[src/rtl/cpu_pkg.sv]
// cpu_pkg: shared next-PC select encodings and default PC vectors for the multi-cycle CPU
package cpu_pkg;
  localparam logic [1:0] PCSRC_SEQ = 2'b00;
  localparam logic [1:0] PCSRC_ALU = 2'b01;
  localparam logic [1:0] PCSRC_JMP = 2'b10;
  localparam logic [1:0] PCSRC_RAS = 2'b11;
  localparam logic [31:0] DEF_RESET_VEC = 32'h0000_0000;
  localparam logic [31:0] DEF_TRAP_VEC = 32'h0000_0080;
endpackage

[src/rtl/ras_stack.sv]
// ras_stack: circular return-address stack; a push when full overwrites the oldest entry
module ras_stack #(
  parameter int XLEN = 32,
  parameter int DEPTH = 4
) (
  input  logic            CLK,
  input  logic            Reset,
  input  logic            en,
  input  logic            push,
  input  logic            pop,
  input  logic            peek,
  input  logic [XLEN-1:0] wdata,
  output logic [XLEN-1:0] top,
  output logic            empty,
  output logic            full,
  output logic            err
);
  localparam int PW = $clog2(DEPTH);
  localparam int CW = $clog2(DEPTH + 1);
  logic [XLEN-1:0] mem [DEPTH];
  logic [PW-1:0] ptr, ptr_inc, ptr_dec;
  logic [CW-1:0] cnt;
  logic do_push, do_pop, do_rep, err_n;
  always_comb begin
    empty = cnt == '0;
    full = cnt == CW'(DEPTH);
    top = mem[ptr];
    ptr_inc = ptr + PW'(1);
    ptr_dec = ptr - PW'(1);
    do_push = en & push & (~pop | empty);
    do_rep = en & push & pop & ~empty;
    do_pop = en & pop & ~push & ~empty;
    err_n = en & ((push & ~pop & full) | (pop & ~push & empty) | (peek & empty));
  end
  always_ff @(posedge CLK or posedge Reset) begin
    if (Reset) begin
      ptr <= '0;
      cnt <= '0;
      err <= 1'b0;
      for (int i = 0; i < DEPTH; i++) mem[i] <= '0;
    end else begin
      err <= err_n;
      if (do_push) begin
        mem[ptr_inc] <= wdata;
        ptr <= ptr_inc;
        if (!full) cnt <= cnt + CW'(1);
      end else if (do_rep) begin
        mem[ptr] <= wdata;
      end else if (do_pop) begin
        ptr <= ptr_dec;
        cnt <= cnt - CW'(1);
      end
    end
  end
endmodule

[src/rtl/pc_ras_unit.sv]
// pc_ras_unit: program counter with prioritised next-PC mux, trap/EPC capture and a return-address stack
module pc_ras_unit
  import cpu_pkg::*;
#(
  parameter int XLEN = 32,
  parameter logic [XLEN-1:0] RESET_VEC = XLEN'(DEF_RESET_VEC),
  parameter logic [XLEN-1:0] TRAP_VEC = XLEN'(DEF_TRAP_VEC),
  parameter int INC = 4,
  parameter int RAS_DEPTH = 4
) (
  input  logic            CLK,
  input  logic            Reset,
  input  logic            PCWr,
  input  logic [1:0]      PCSrc,
  input  logic [XLEN-1:0] AluOutput,
  input  logic [XLEN-1:0] JumpTarget,
  input  logic            RasPush,
  input  logic            RasPop,
  input  logic            Trap,
  output logic [XLEN-1:0] curPC,
  output logic [XLEN-1:0] nextPC,
  output logic [XLEN-1:0] epc,
  output logic [XLEN-1:0] ras_top,
  output logic            ras_empty,
  output logic            ras_full,
  output logic            ras_err,
  output logic            misaligned
);
  localparam logic [XLEN-1:0] MASK = XLEN'(INC - 1);
  logic [XLEN-1:0] seq, raw;
  always_comb begin
    seq = curPC + XLEN'(INC);
    raw = Trap ? TRAP_VEC :
          PCSrc == PCSRC_SEQ ? seq :
          PCSrc == PCSRC_ALU ? AluOutput :
          PCSrc == PCSRC_JMP ? JumpTarget :
          ras_empty ? seq : ras_top;
    misaligned = |(raw & MASK);
    nextPC = raw & ~MASK;
  end
  ras_stack #(.XLEN(XLEN), .DEPTH(RAS_DEPTH)) u_ras (
    .CLK(CLK),
    .Reset(Reset),
    .en(PCWr & ~Trap),
    .push(RasPush),
    .pop(RasPop),
    .peek(PCSrc == PCSRC_RAS),
    .wdata(seq),
    .top(ras_top),
    .empty(ras_empty),
    .full(ras_full),
    .err(ras_err)
  );
  always_ff @(posedge CLK or posedge Reset) begin
    if (Reset) begin
      curPC <= RESET_VEC;
      epc <= '0;
    end else if (Trap) begin
      curPC <= TRAP_VEC;
      epc <= curPC;
    end else if (PCWr) begin
      curPC <= nextPC;
    end
  end
endmodule

[config.mk]
export PLATFORM = asap7
export DESIGN_NAME = pc_ras_unit
export DESIGN_NICKNAME = d
export VERILOG_FILES = /design/src/rtl/cpu_pkg.sv /design/src/rtl/ras_stack.sv /design/src/rtl/pc_ras_unit.sv
export SDC_FILE = /design/constraint.sdc
export NUM_CORES = 1
export LEC_CHECK = 0
export ABC_AREA = 1
export BUFFER_PORTS_ARGS = -buffer_cell BUFx2_ASAP7_75t_R
export CAP_MARGIN = 20
export CORE_MARGIN = 0.75
export CORE_UTILIZATION = 45
export CORNER = TC
export DETAILED_ROUTE_END_ITERATION = 12
export GPL_TIMING_DRIVEN = 0
export HOLD_SLACK_MARGIN = 2.0
export PLACE_DENSITY = 0.64
export SLEW_MARGIN = 20
export SYNTH_ARGS = -nofsm -noshare
export SYNTH_HDL_FRONTEND = slang
export SYNTH_SLANG_ARGS = --single-unit
[constraint.sdc]
# times in ps, capacitances in fF
create_clock -name CLK -period 758 [get_ports CLK]
set_input_delay 189.5 -clock CLK [delete_from_list [all_inputs] [get_ports CLK]]
set_output_delay 189.5 -clock CLK [all_outputs]
set_load 3 [all_outputs]
Word-level counts from Yosys, hierarchy flattened
Index checks and enable logic that the tools add are counted.
- flip-flop bits (word level): 198
- input port bits: 72
- output and inout port bits: 132
- word-level logic and storage cells: 82
- add/subtract/negate cells: 5
- magnitude comparators: 4
- eq/ne operators: 6
- mux-type cells: 25
- bitwise logic cells: 23
- reduce and logical (&&, ||, !) cells: 10
- operators with widths (cell ; number):
    2-to-1 mux 32 bit ; 11
    bitwise mux 128 bit ; 2
    2-to-1 mux 128 bit ; 2
    demux 32 bit (select 2 bit) ; 2
    binary-select mux 32 bit (select 2 bit) ; 1
    adder 32 x 3 -> 32 bit (second input constant) ; 1
    AND 1 bit ; 14
    2-to-1 mux 3 bit ; 4
    greater-or-equal comparator 3 bit (second input constant) ; 2
    < comparator 3 x 1 -> 1 bit (second input constant) ; 2
    2-to-1 mux 2 bit ; 3
    inverter 2 -> 3 bit ; 2
    nonzero test 2 bit ; 3
    equality test 2 bit (second input constant) ; 2
    inverter 1 bit ; 4
    adder 3 x 1 -> 3 bit (second input constant) ; 1
    equality test 3 bit (second input constant) ; 1
    logical NOT 3 bit ; 1
    bitwise OR 1 bit ; 3
    AND reduction 3 bit ; 1
    subtractor 3 x 1 -> 3 bit (second input constant) ; 1
    adder 2 x 1 -> 2 bit (second input constant) ; 1
    equality test 2 x 1 -> 1 bit (second input constant) ; 1
    logical AND 1 bit ; 2
    other kinds (6) ; 6

Depth between registers and ports, before layout
Gate-level depths: netlist of run 1.
- word-level depth: 11
- mapped depth: 11
- depth with buffers taken out: 10

By module
Synthesis of run 1 repeated with hierarchy kept, for this count alone.
- cells, all modules: 1490
- area, all modules: 192.019 sq um
- by module, submodules not included (module ; times used ; cells an instance ; area an instance (sq um) ; seq. area each (sq um)):
    ras_stack ; 1 ; 791 ; 111.289 ; 50.797
    pc_ras_unit ; 1 ; 699 ; 80.729 ; 22.745

Least setup slack after synthesis of run 1
Ideal clock, no wire load.
- path kind: input-to-output
- from: input port PCSrc[1]
- to: output port nextPC[6]
- data arrival time: 388.3 ps
- required time: 568.5 ps
- slack: 180.2 ps
- cell stages on the path: 8
- path buffers: 2
- cell sequence: INVx1 NOR2x1 BUFx2 BUFx2 AO21x1 AO21x1 AOI22x1 INVx1
- cells in the longest elaborated chain, start to end: 5
- elaborated cells between the ends (all ways): 7
- those cells by class: 2 x eq/ne; 4 x mux; 1 x reduce/logical
- ends and longest elaborated chain (item ; RTL line ; RTL):
    start, declared ; pc_ras_unit.sv:14 ; input logic [1:0] PCSrc,
    equality test 2 bit ; pc_ras_unit.sv:36 ; PCSrc == PCSRC_JMP ? JumpTarget :
    2-to-1 mux 32 bit ; pc_ras_unit.sv:36 ;
    2-to-1 mux 32 bit ; pc_ras_unit.sv:35 ; PCSrc == PCSRC_ALU ? AluOutput :
    2-to-1 mux 32 bit (*) ; pc_ras_unit.sv:34 ; PCSrc == PCSRC_SEQ ? seq :
    2-to-1 mux 32 bit (*) ; pc_ras_unit.sv:33 ; raw = Trap ? TRAP_VEC :
    end, declared ; pc_ras_unit.sv:21 ; output logic [XLEN-1:0] nextPC,
Every way passes the cells marked *; elsewhere a longest branch is shown, timed or not.

Worst setup path after layout of run 1
- from: input port PCSrc[1]
- to: output port nextPC[23]
The elaborated chain is that of the path after synthesis.

==> impl_metrics.yaml, run 1 <==
flow_run:
  maxCapViolCount: 0
sta:
  post-route-min-period_ps: 676
  min_period_over_period_pct: 89.2
  relSlewSlack_pct: 60.8
  slew_violations: 0
  setup_viol: 0
  fmax_mhz: 1480
  worst_hold_slack_ps: 69.0
  rsz0062_at_grt: "false"
  hold_viol_final: 0
  fin_skew_ps: 6.95
  worst_pin_slew_ps: 125
  setup_tns_ps: 0
routing:
  wl_um: 4860
  vias_per_cell: 7.08
  num_vias: 13900
  drc: 0
  firstDrtPassIters: 5
  drt_iter0_drc: 282
  wl_per_cell_um: 2.48
  final_antenna_net_count: 0
synthesis:
  synthTopCellsByArea: "DFFASRHQNx1 40%, NOR2x1 11%, AO21x1 9.2%"
  avgSynthCellArea_um2: 0.126
  synth_common_cells: "249 x INVx1, 211 x NOR2x1, 186 x DFFASRHQNx1, 185 x AO21x1, 99 x NAND2x1"
  yosysWarnings: 1
  synth-seq-cells: 186
  synthFlopType: "DFFASRHQNx1"
  async_flop_share_pct: 100
  synth_top_area_share_pct: 40.2
  synth.distinct_cells: 33
  yosys.cell_count.top_type: "INVx1"
  syn_inst: 1391
  netlist.top_cell.by_area: "DFFASRHQNx1"
  mappedNetlistArea_um2: 175
  ys_seq_area_share_pct: 40.2
power_and_ir_drop:
  ir_worst_vdd_mv: 2.46
  p_per_area_nw_per_um2: 6630
  p_leak_uw: 0.154
global_route:
  grt_usage_pct: 12.9
  grt_start_max_net_pins: 48
  grt_pass1_vias: 12600
  grt-ovfl-total: 0
  grt_pass1_wl_um: 7220
critical_path:
  cp_data_arrival_time_ps: 487
  cp_top_family: "buffers and inverters"
  start_kind: "input port"
  required_ps: 569
  crit_path_frequent_cell: "BUFx2"
  critPathKind: "in -> out"
  path_max_fanout: 10
  cp_cell_sequence: "BUFx2 -> INVx1 -> NOR2x1 -> BUFx2 -> BUFx2 -> AOI22x1 -> OAI21x1 -> OAI21x1 -> INVx1 -> BUFx2"
  critPathBufInv: 6
  cpPeakStageDelay_ps: 51
  crit_path_top_delay_cell: "BUFx2"
  cp-end-kind: "primary output"
cells_and_area:
  area_growth_pct: 19.7
  layout-drive-gt1-share_pct: 25.0
  diodes: 0
  fillCellCount: 2240
  final_area_um2: 210
  fin_nets: 1874
placed_design:
  port_buffers: 195
  gp_congestion: 0.591
  placed_cell_area_um2: 204
  post-dp-hpwl_um: 3870
worst_hold_path:
  hold_class: "reg -> reg"
floorplan:
  die-area_um2: 451
  die_w_um: 21.2
  ioPinCount: 204
  core_um2: 383
  rows: 72
  die_h_um: 21.2
  initial_core_util_pct: 45.8
cts:
  cts_tree: "built"
  clk_pin_slew_ps: 19
  cts_resized: 0
  numCtsBuffers: 17
  clk_latency_ps: 90
  cts_setup_buffers: 0
  root_buffer: "BUFx4"
  ctsHoldBuffers: 0
  cts_max_level: 4
  cts_max_path_buffers: 2
  cts.sinks: 186
run_status:
  outcome: "completed"
==> layout by cell type, fill, tap and decap left out, types with 2 or more instances in the layout <==
master | netlist | final
NOR2x2 | 4 | 4
AO22x1 | 15 | 15
OR3x1 | 32 | 32
XOR2x2 | 19 | 19
NAND3x1 | 10 | 10
INVx4 | 1 | 5
NOR2x1 | 211 | 211
AND3x1 | 10 | 10
BUFx10 | 0 | 17
CKINVDCx6p67 | 0 | 4
DFFASRHQNx1 | 186 | 186
OA22x2 | 7 | 7
BUFx2 | 67 | 263
TIEHIx1 | 1 | 186
AO21x1 | 185 | 185
OA21x2 | 59 | 59
NAND2x2 | 6 | 6
AOI22x1 | 27 | 27
OAI21x1 | 83 | 83
BUFx6f | 7 | 7
TIELOx1 | 1 | 8
BUFx12f | 3 | 3
OR2x2 | 12 | 12
BUFx3 | 11 | 11
AOI21x1 | 58 | 58
INVx3 | 1 | 2
INVx5 | 0 | 3
INVx1 | 249 | 248
NAND2x1 | 99 | 99
BUFx24 | 0 | 4
INVx2 | 3 | 3
BUFx4f | 3 | 3
AND2x2 | 17 | 17
==> registers in the layout (all words and copies together) (netlist names) <==
| name | count |
|---|---|
| curPC | 30 |
| epc | 30 |
| u_ras.cnt | 3 |
| u_ras.err | 1 |
| u_ras.mem | 120 |
| u_ras.ptr | 2 |
==> where the power goes <==
| part | switching, µW | internal, µW |
|---|---|---|
| Sequential | 53.5 | 380 |
| Clock | 125 | 114 |
| Combinational | 430 | 289 |
==> logic make-up after synthesis <==
logic type                 after synthesis  synth area share, %
buffers and inverters                  345                 11.0
adders and majority gates                1                0.116
xor gates and xnor gates                19                 1.74
AOI/OAI and AO/OA                      435                 26.1
and+or+nand+nor                        403                 20.9
other                                    2               0.0499
DFF                                    186                 40.2
==> per-layer routing <==
layer | wire length, µm | track usage, %
M5 | 170 | 3.45
M3 | 2280 | 24.7
M7 | 0 | 0
M4 | 550 | 3.49
M6 | 0 | 0
M2 | 1860 | 32.0
==> final timing paths <==
path	slack [ps]	depth (start not counted)	to	from
min in group asynchronous	108	2	epc[27]	Reset
max	82	10	nextPC[23]	PCSrc[1]
min reg2reg	69	2	u_ras.mem[123]	u_ras.mem[123]
max in group asynchronous	497	4	u_ras.ptr[0]	Reset
max reg2reg	376	8	u_ras.mem[37]	u_ras.ptr[1]
min	69	2	u_ras.mem[123]	u_ras.mem[123]
==> through the flow <==
stage	cells	total power [µW]	utilization [%]	worst slack (ps)
after global routing	1958	1440	54.8	73.2
after global placement	1922	1150	52.8	-138
final	1958	1390	54.8	81.5
after CTS	1958	1390	54.8	88.5
after detailed placement	1926	1160	53.2	89.8
after floorplan	1583	991	-	60.0
==> area by class of cell <==
class                      count  area [µm²]  share of cell area [%]
multi-input combinational    858        85.6                    40.7
sequential                   186        70.5                    33.6
timing repair buffer         199        16.0                    7.60
inverter                     254        11.3                    5.37
tie                          194        8.49                    4.04
buffer                        91        8.00                    3.81
tap                          144        4.20                    2.00
clock buffer                  20        3.82                    1.82
clock inverter                12        2.16                    1.03
==> worst register-to-register path: cells and delay by family (launching register included) <==
kind,cells,stage delay [ps]
buf+inv,4,169
compound gates,1,28
flops,1,76
simple gates,3,90
(Power assumes the default switching activity.)
==> run 2, diff against run 1 <==
--- a/config.mk
+++ b/config.mk
@@ -5,7 +5,6 @@
 export SDC_FILE = /design/constraint.sdc
 export NUM_CORES = 1
 export LEC_CHECK = 0
-export ABC_AREA = 1
 export BUFFER_PORTS_ARGS = -buffer_cell BUFx2_ASAP7_75t_R
 export CAP_MARGIN = 20
 export CORE_MARGIN = 0.75
==> run 2 against run 1 <==
- critical path depth down 1
- total power up 12%
- cell area down 5.1%
- synthesized area down 6.2%
- worst hold slack better by 0.44 ps
- count of clock-buffer cells in the layout unchanged
==> impl_metrics.yaml, run 2 <==
run_status:
  outcome: "completed"
global_route:
  grt_usage_pct: 14.6
  grt-ovfl-total: 0
  grt_start_max_net_pins: 46
  grt_pass1_vias: 11800
  grt_pass1_wl_um: 7440
placed_design:
  port_buffers: 194
  placed_cell_area_um2: 193
  post-dp-hpwl_um: 3970
  gp_congestion: 0.628
  dp.cells: 1734
  place_ws_ps: 97.4
cells_and_area:
  regArea_um2: 70.5
  fin_cells: 1766
  layout_commonest_cell: "BUFx2"
  largest_register_ffs: 120
  reg.largest.list: "u_ras.mem x120, curPC x30, epc x30"
  multi_input_area_um2: 81.4
  final_cell_mix: "293 x BUFx2, 186 x DFFASRHQNx1, 186 x TIEHIx1"
  largest_register: "u_ras.mem"
  layout-drive-gt1-share_pct: 40.8
  fillCellCount: 2041
  diodes: 0
  area_growth_pct: 21.0
  fin_nets: 1686
  final_area_um2: 199
  postLayoutCoreUtil_pct: 55.1
synthesis:
  synthTopCellsByArea: "DFFASRHQNx1 43%, OA21x2 8.9%, NAND2x1 7.3%"
  yosysWarnings: 1
  yosys.cell_count.top_type: "DFFASRHQNx1"
  synth_common_cells: "186 x DFFASRHQNx1, 143 x OA21x2, 138 x NAND2x1, 121 x AO21x1, 112 x INVx1"
  syn_inst: 1204
  avgSynthCellArea_um2: 0.137
  ys_seq_area_share_pct: 42.8
  synth.distinct_cells: 38
  mappedNetlistArea_um2: 165
  synth-seq-cells: 186
  synthFlopType: "DFFASRHQNx1"
  async_flop_share_pct: 100
  synth_top_area_share_pct: 42.8
  netlist.top_cell.by_area: "DFFASRHQNx1"
sta:
  post-route-min-period_ps: 713
  setup_viol: 0
  fin_skew_ps: 6.17
  worst_hold_slack_ps: 69.4
  worst_pin_slew_ps: 103
  slew_violations: 0
  fmax_mhz: 1400
  relSlewSlack_pct: 67.8
  fin_ws_ps: 44.6
  rsz0062_at_grt: "false"
  hold_viol_final: 0
  min_period_over_period_pct: 94.1
floorplan:
  ioPinCount: 204
  rows: 70
  core_um2: 361
  die_w_um: 20.6
  initial_core_util_pct: 45.6
  die-area_um2: 425
  die_h_um: 20.6
worst_hold_path:
  hp-start: "u_ras.mem[23]"
  hold_class: "reg -> reg"
critical_path:
  cp_cell_sequence: "OR4x1 -> OR4x1 -> OR2x2 -> BUFx6f -> OR4x1 -> XNOR2x1 -> AO221x1 -> OA21x2 -> BUFx2"
  cp-end-kind: "primary output"
  crit_path_top_delay_cell: "DFFASRHQNx1"
  cpPeakStageDelay_ps: 81
  cp_data_arrival_time_ps: 524
  required_ps: 569
  path_max_fanout: 9
  timing.rr.start: "curPC[15]"
  critPathKind: "reg -> out"
  crit_path_frequent_cell: "OR4x1"
  crit_path_start: "curPC[15]"
  start_kind: "register"
cts:
  cts_max_path_buffers: 2
  clk_pin_slew_ps: 18
  cts.sinks: 186
  numCtsBuffers: 17
  cts_setup_buffers: 0
  root_buffer: "BUFx4"
  cts_tree: "built"
  cts_resized: 0
  cts_max_level: 4
  clk_latency_ps: 89
  ctsHoldBuffers: 0
flow_run:
  maxCapViolCount: 0
routing:
  wl_per_cell_um: 2.94
  wl_um: 5190
  num_vias: 14000
  drc: 0
  final_antenna_net_count: 0
  vias_per_cell: 7.91
  firstDrtPassIters: 4
  drt_iter0_drc: 331
power_and_ir_drop:
  p_per_area_nw_per_um2: 7800
  ir_worst_vdd_mv: 2.52
  p_leak_uw: 0.141
[run 2: changes by cell type after synthesis, moves of 32 or more]
cell / delta
AND2x2: +34
AO21x1: -64
AOI21x1: -50
BUFx2: +32
INVx1: -137
NAND2x1: +39
NOR2x1: -153
OA211x2: +43
OA21x2: +84
OAI21x1: -43
[run 2: per-stage QoR]
| stage | total power (µW) | setup TNS (ps) |
|---|---|---|
| floorplan | 1120 | 0 |
| global placement | 1310 | -19166 |
| detailed placement | 1310 | 0 |
| CTS | 1550 | 0 |
| global route | 1600 | 0 |
| finish | 1550 | 0 |
[run 2: metal layers]
layer	GRT usage [%]	wire [µm]	up-vias
M5	3.37	163	2
M4	4.85	727	192
M7	0	0	-
M2	34.8	1860	7804
M6	0	1	0
M1	-	-	4663
M3	28.5	2440	1303
[run 2: power breakdown]
part | internal, µW | leakage (µW) | switching [µW]
clock | 117 | 0.00736 | 122
sequential | 416 | 0.0323 | 75.2
combinational | 390 | 0.101 | 433
total | 923 | 0.141 | 631
[run 2: cells by family after synthesis]
family          count (synthesis)  share of synthesized area (%)
fa+ha+maj                       1                          0.124
buf+inv                       214                           7.63
simple gates                  363                           19.6
other cells                     2                         0.0531
xor+xnor                       30                           2.93
compound gates                408                           26.9
flops                         186                           42.8
[run 2: final timing paths]
kind	endpoint	slack (ps)	cells past startpoint
max	nextPC[29]	45	9
min	u_ras.mem[23]	69	2
max reg2reg	curPC[29]	325	8
min in group asynchronous	u_ras.mem[42]	110	2
max in group asynchronous	curPC[22]	493	4
min reg2reg	u_ras.mem[23]	69	2
[run 2: cell type report]
class / instances / share of cell area [%]
Buffer: 102 / 3.84
Clock buffer: 20 / 1.97
Tap cell: 140 / 2.05
Tie cell: 194 / 4.26
Clock inverter: 12 / 1.16
Timing Repair Buffer: 198 / 7.98
Inverter: 112 / 2.48
Sequential cell: 186 / 35.4
Multi-Input combinational cell: 802 / 40.9
[run 2: critical path, delay by kind of cell (launching register included)]
family,cells,cell delay [ps]
AO/OA/AOI/OAI,2,69
XOR/XNOR,1,40
buffers and inverters,2,46
flip-flops,1,81
AND/OR/NAND/NOR,4,194
==> run 3, diff against run 2 <==
--- a/config.mk
+++ b/config.mk
@@ -10,11 +10,11 @@
 export CORE_MARGIN = 0.75
 export CORE_UTILIZATION = 45
 export CORNER = TC
+export CTS_BUF_LIST = BUFx16f_ASAP7_75t_R
 export DETAILED_ROUTE_END_ITERATION = 12
 export GPL_TIMING_DRIVEN = 0
 export HOLD_SLACK_MARGIN = 2.0
 export PLACE_DENSITY = 0.64
-export SLEW_MARGIN = 20
 export SYNTH_ARGS = -nofsm -noshare
 export SYNTH_HDL_FRONTEND = slang
 export SYNTH_SLANG_ARGS = --single-unit
==> run 3 against run 2 <==
- maximum frequency is 3.8% higher
- register-to-register slack hardly changed
- worst hold slack better by 0.060 ps
- cell area is 0.62% higher
- flip-flop and latch count stayed put
- final cell count hardly changed
- critical path depth stayed put
- non-clock buffer count is 1 lower
- sequential share of layout area is 0.22 points lower
- critical path type unchanged
==> impl_metrics.yaml, run 3 (synthesis gave the netlist of run 2 again) <==
cts:
  ctsHoldBuffers: 0
  cts.sinks: 186
  cts_max_path_buffers: 2
  cts_setup_buffers: 0
  root_buffer: "BUFx16f"
  cts_max_level: 4
  clk_latency_ps: 64
  numCtsBuffers: 17
  cts_resized: 0
  clk_pin_slew_ps: 14
  cts_tree: "built"
floorplan:
  die_h_um: 20.6
  initial_core_util_pct: 45.6
  rows: 70
  ioPinCount: 204
  die-area_um2: 425
  core_um2: 361
  die_w_um: 20.6
critical_path:
  crit_path_frequent_cell: "OR4x1"
  critPathKind: "reg -> out"
  crit_path_top_delay_cell: "DFFASRHQNx1"
  rr_worst_depth: 8
  cp_data_arrival_time_ps: 498
  cpPeakStageDelay_ps: 80
  required_ps: 569
  start_kind: "register"
  cp-end-kind: "primary output"
  path_max_fanout: 9
  cp_cell_sequence: "OR4x1 -> OR4x1 -> OR2x2 -> BUFx6f -> OR4x1 -> XNOR2x1 -> AO221x1 -> OA21x2 -> BUFx2"
cells_and_area:
  reg.largest.list: "u_ras.mem x120, curPC x30, epc x30"
  fillCellCount: 2031
  largest_register_ffs: 120
  fin_cells: 1765
  layout_commonest_cell: "BUFx2"
  final_cell_mix: "293 x BUFx2, 186 x DFFASRHQNx1, 186 x TIEHIx1"
  diodes: 0
  multi_input_area_um2: 81.4
  area_growth_pct: 21.8
  layout-drive-gt1-share_pct: 40.8
  regArea_um2: 70.5
  largest_register: "u_ras.mem"
  fin_nets: 1685
sta:
  setup_viol: 0
  post-route-min-period_ps: 687
  fin_skew_ps: 7.72
  min_period_over_period_pct: 90.7
  fin_ws_ps: 70.7
  relSlewSlack_pct: 58.1
  rsz0062_at_grt: "false"
  slew_violations: 0
  fmax_mhz: 1460
  hold_viol_final: 0
  worst_pin_slew_ps: 134
routing:
  wl_m2_um: 1830
  final_antenna_net_count: 0
  drc: 0
  wl_m3_um: 2450
  drt_iter0_drc: 381
  wl_m4_um: 742
  vias_per_cell: 7.78
  wl_um: 5180
  firstDrtPassIters: 4
  wl_per_cell_um: 2.93
  num_vias: 13700
  top_layer_used: "M6"
global_route:
  grt-ovfl-total: 0
  grt_pass1_wl_um: 7430
  grt_start_max_net_pins: 53
  grt_pass1_vias: 11900
  grt_usage_pct: 14.5
power_and_ir_drop:
  ir_worst_vdd_mv: 3.12
  p_leak_uw: 0.143
  p_per_area_nw_per_um2: 8040
placed_design:
  gp_congestion: 0.628
  post-dp-hpwl_um: 3960
  port_buffers: 194
  place_ws_ps: 97.0
  dp.cells: 1733
run_status:
  outcome: "completed"
worst_hold_path:
  min_delay_path_depth: 2
  hold_class: "reg -> reg"
flow_run:
  maxCapViolCount: 0
run 3: cell count changes in the layout (fill, tap and decap cells not counted), moves of 2 or more:
| cell | change |
|---|---|
| BUFx10 | -17 |
| BUFx16f | +17 |
| INVx2 | +2 |
| BUFx8 | -2 |
run 3: cell type report:
class,count,area share (%)
buffer,102,3.82
clock buffer,17,2.72
clock inverter,15,1.22
inverter,112,2.47
multi-input combinational,802,40.6
sequential,186,35.2
tap,140,2.04
tie,194,4.23
timing repair buffer,197,7.71
run 3: layer usage:
layer  track usage (%)  vias up
M1                   -     4661
M7                   0        -
M3                28.8     1199
M2                34.5     7698
M5                3.16        6
M6                   0        0
M4                4.76      168
run 3: power by group:
group | total [µW] | switching, µW | internal [µW]
sequential | 492 | 74.7 | 418
clock | 298 | 134 | 164
combinational | 823 | 433 | 389
total | 1610 | 642 | 971
run 3: final timing paths:
path / slack (ps) / from / endpoint
worst max-delay path: 71 / curPC[15] / nextPC[29]
worst min-delay path: 69 / u_ras.mem[49] / u_ras.mem[49]
worst max register to register: 324 / curPC[15] / curPC[29]
worst min register to register: 69 / u_ras.mem[49] / u_ras.mem[49]
max in group asynchronous: 399 / Reset / u_ras.mem[110]
min in group asynchronous: 142 / Reset / u_ras.mem[42]
run 3: stage by stage:
stage	util (%)	instance area [µm²]	power, µW	setup TNS [ps]	hold WS (ps)
global placement	52.9	191	1310	-19166	69.1
finish	55.5	200	1610	0	69.5
detailed placement	53.3	193	1310	0	69.5
global route	55.5	200	1660	0	69.9
CTS	55.5	200	1610	0	69.1
floorplan	-	173	1120	0	67.7
run 3: worst max-delay path: cells and delay by family, from the launching register on:
kind,cells,cell delay [ps]
AOI/OAI and AO/OA,2,70
buffers and inverters,2,46
and+or+nand+nor,4,193
DFF,1,80
xor gates and xnor gates,1,40
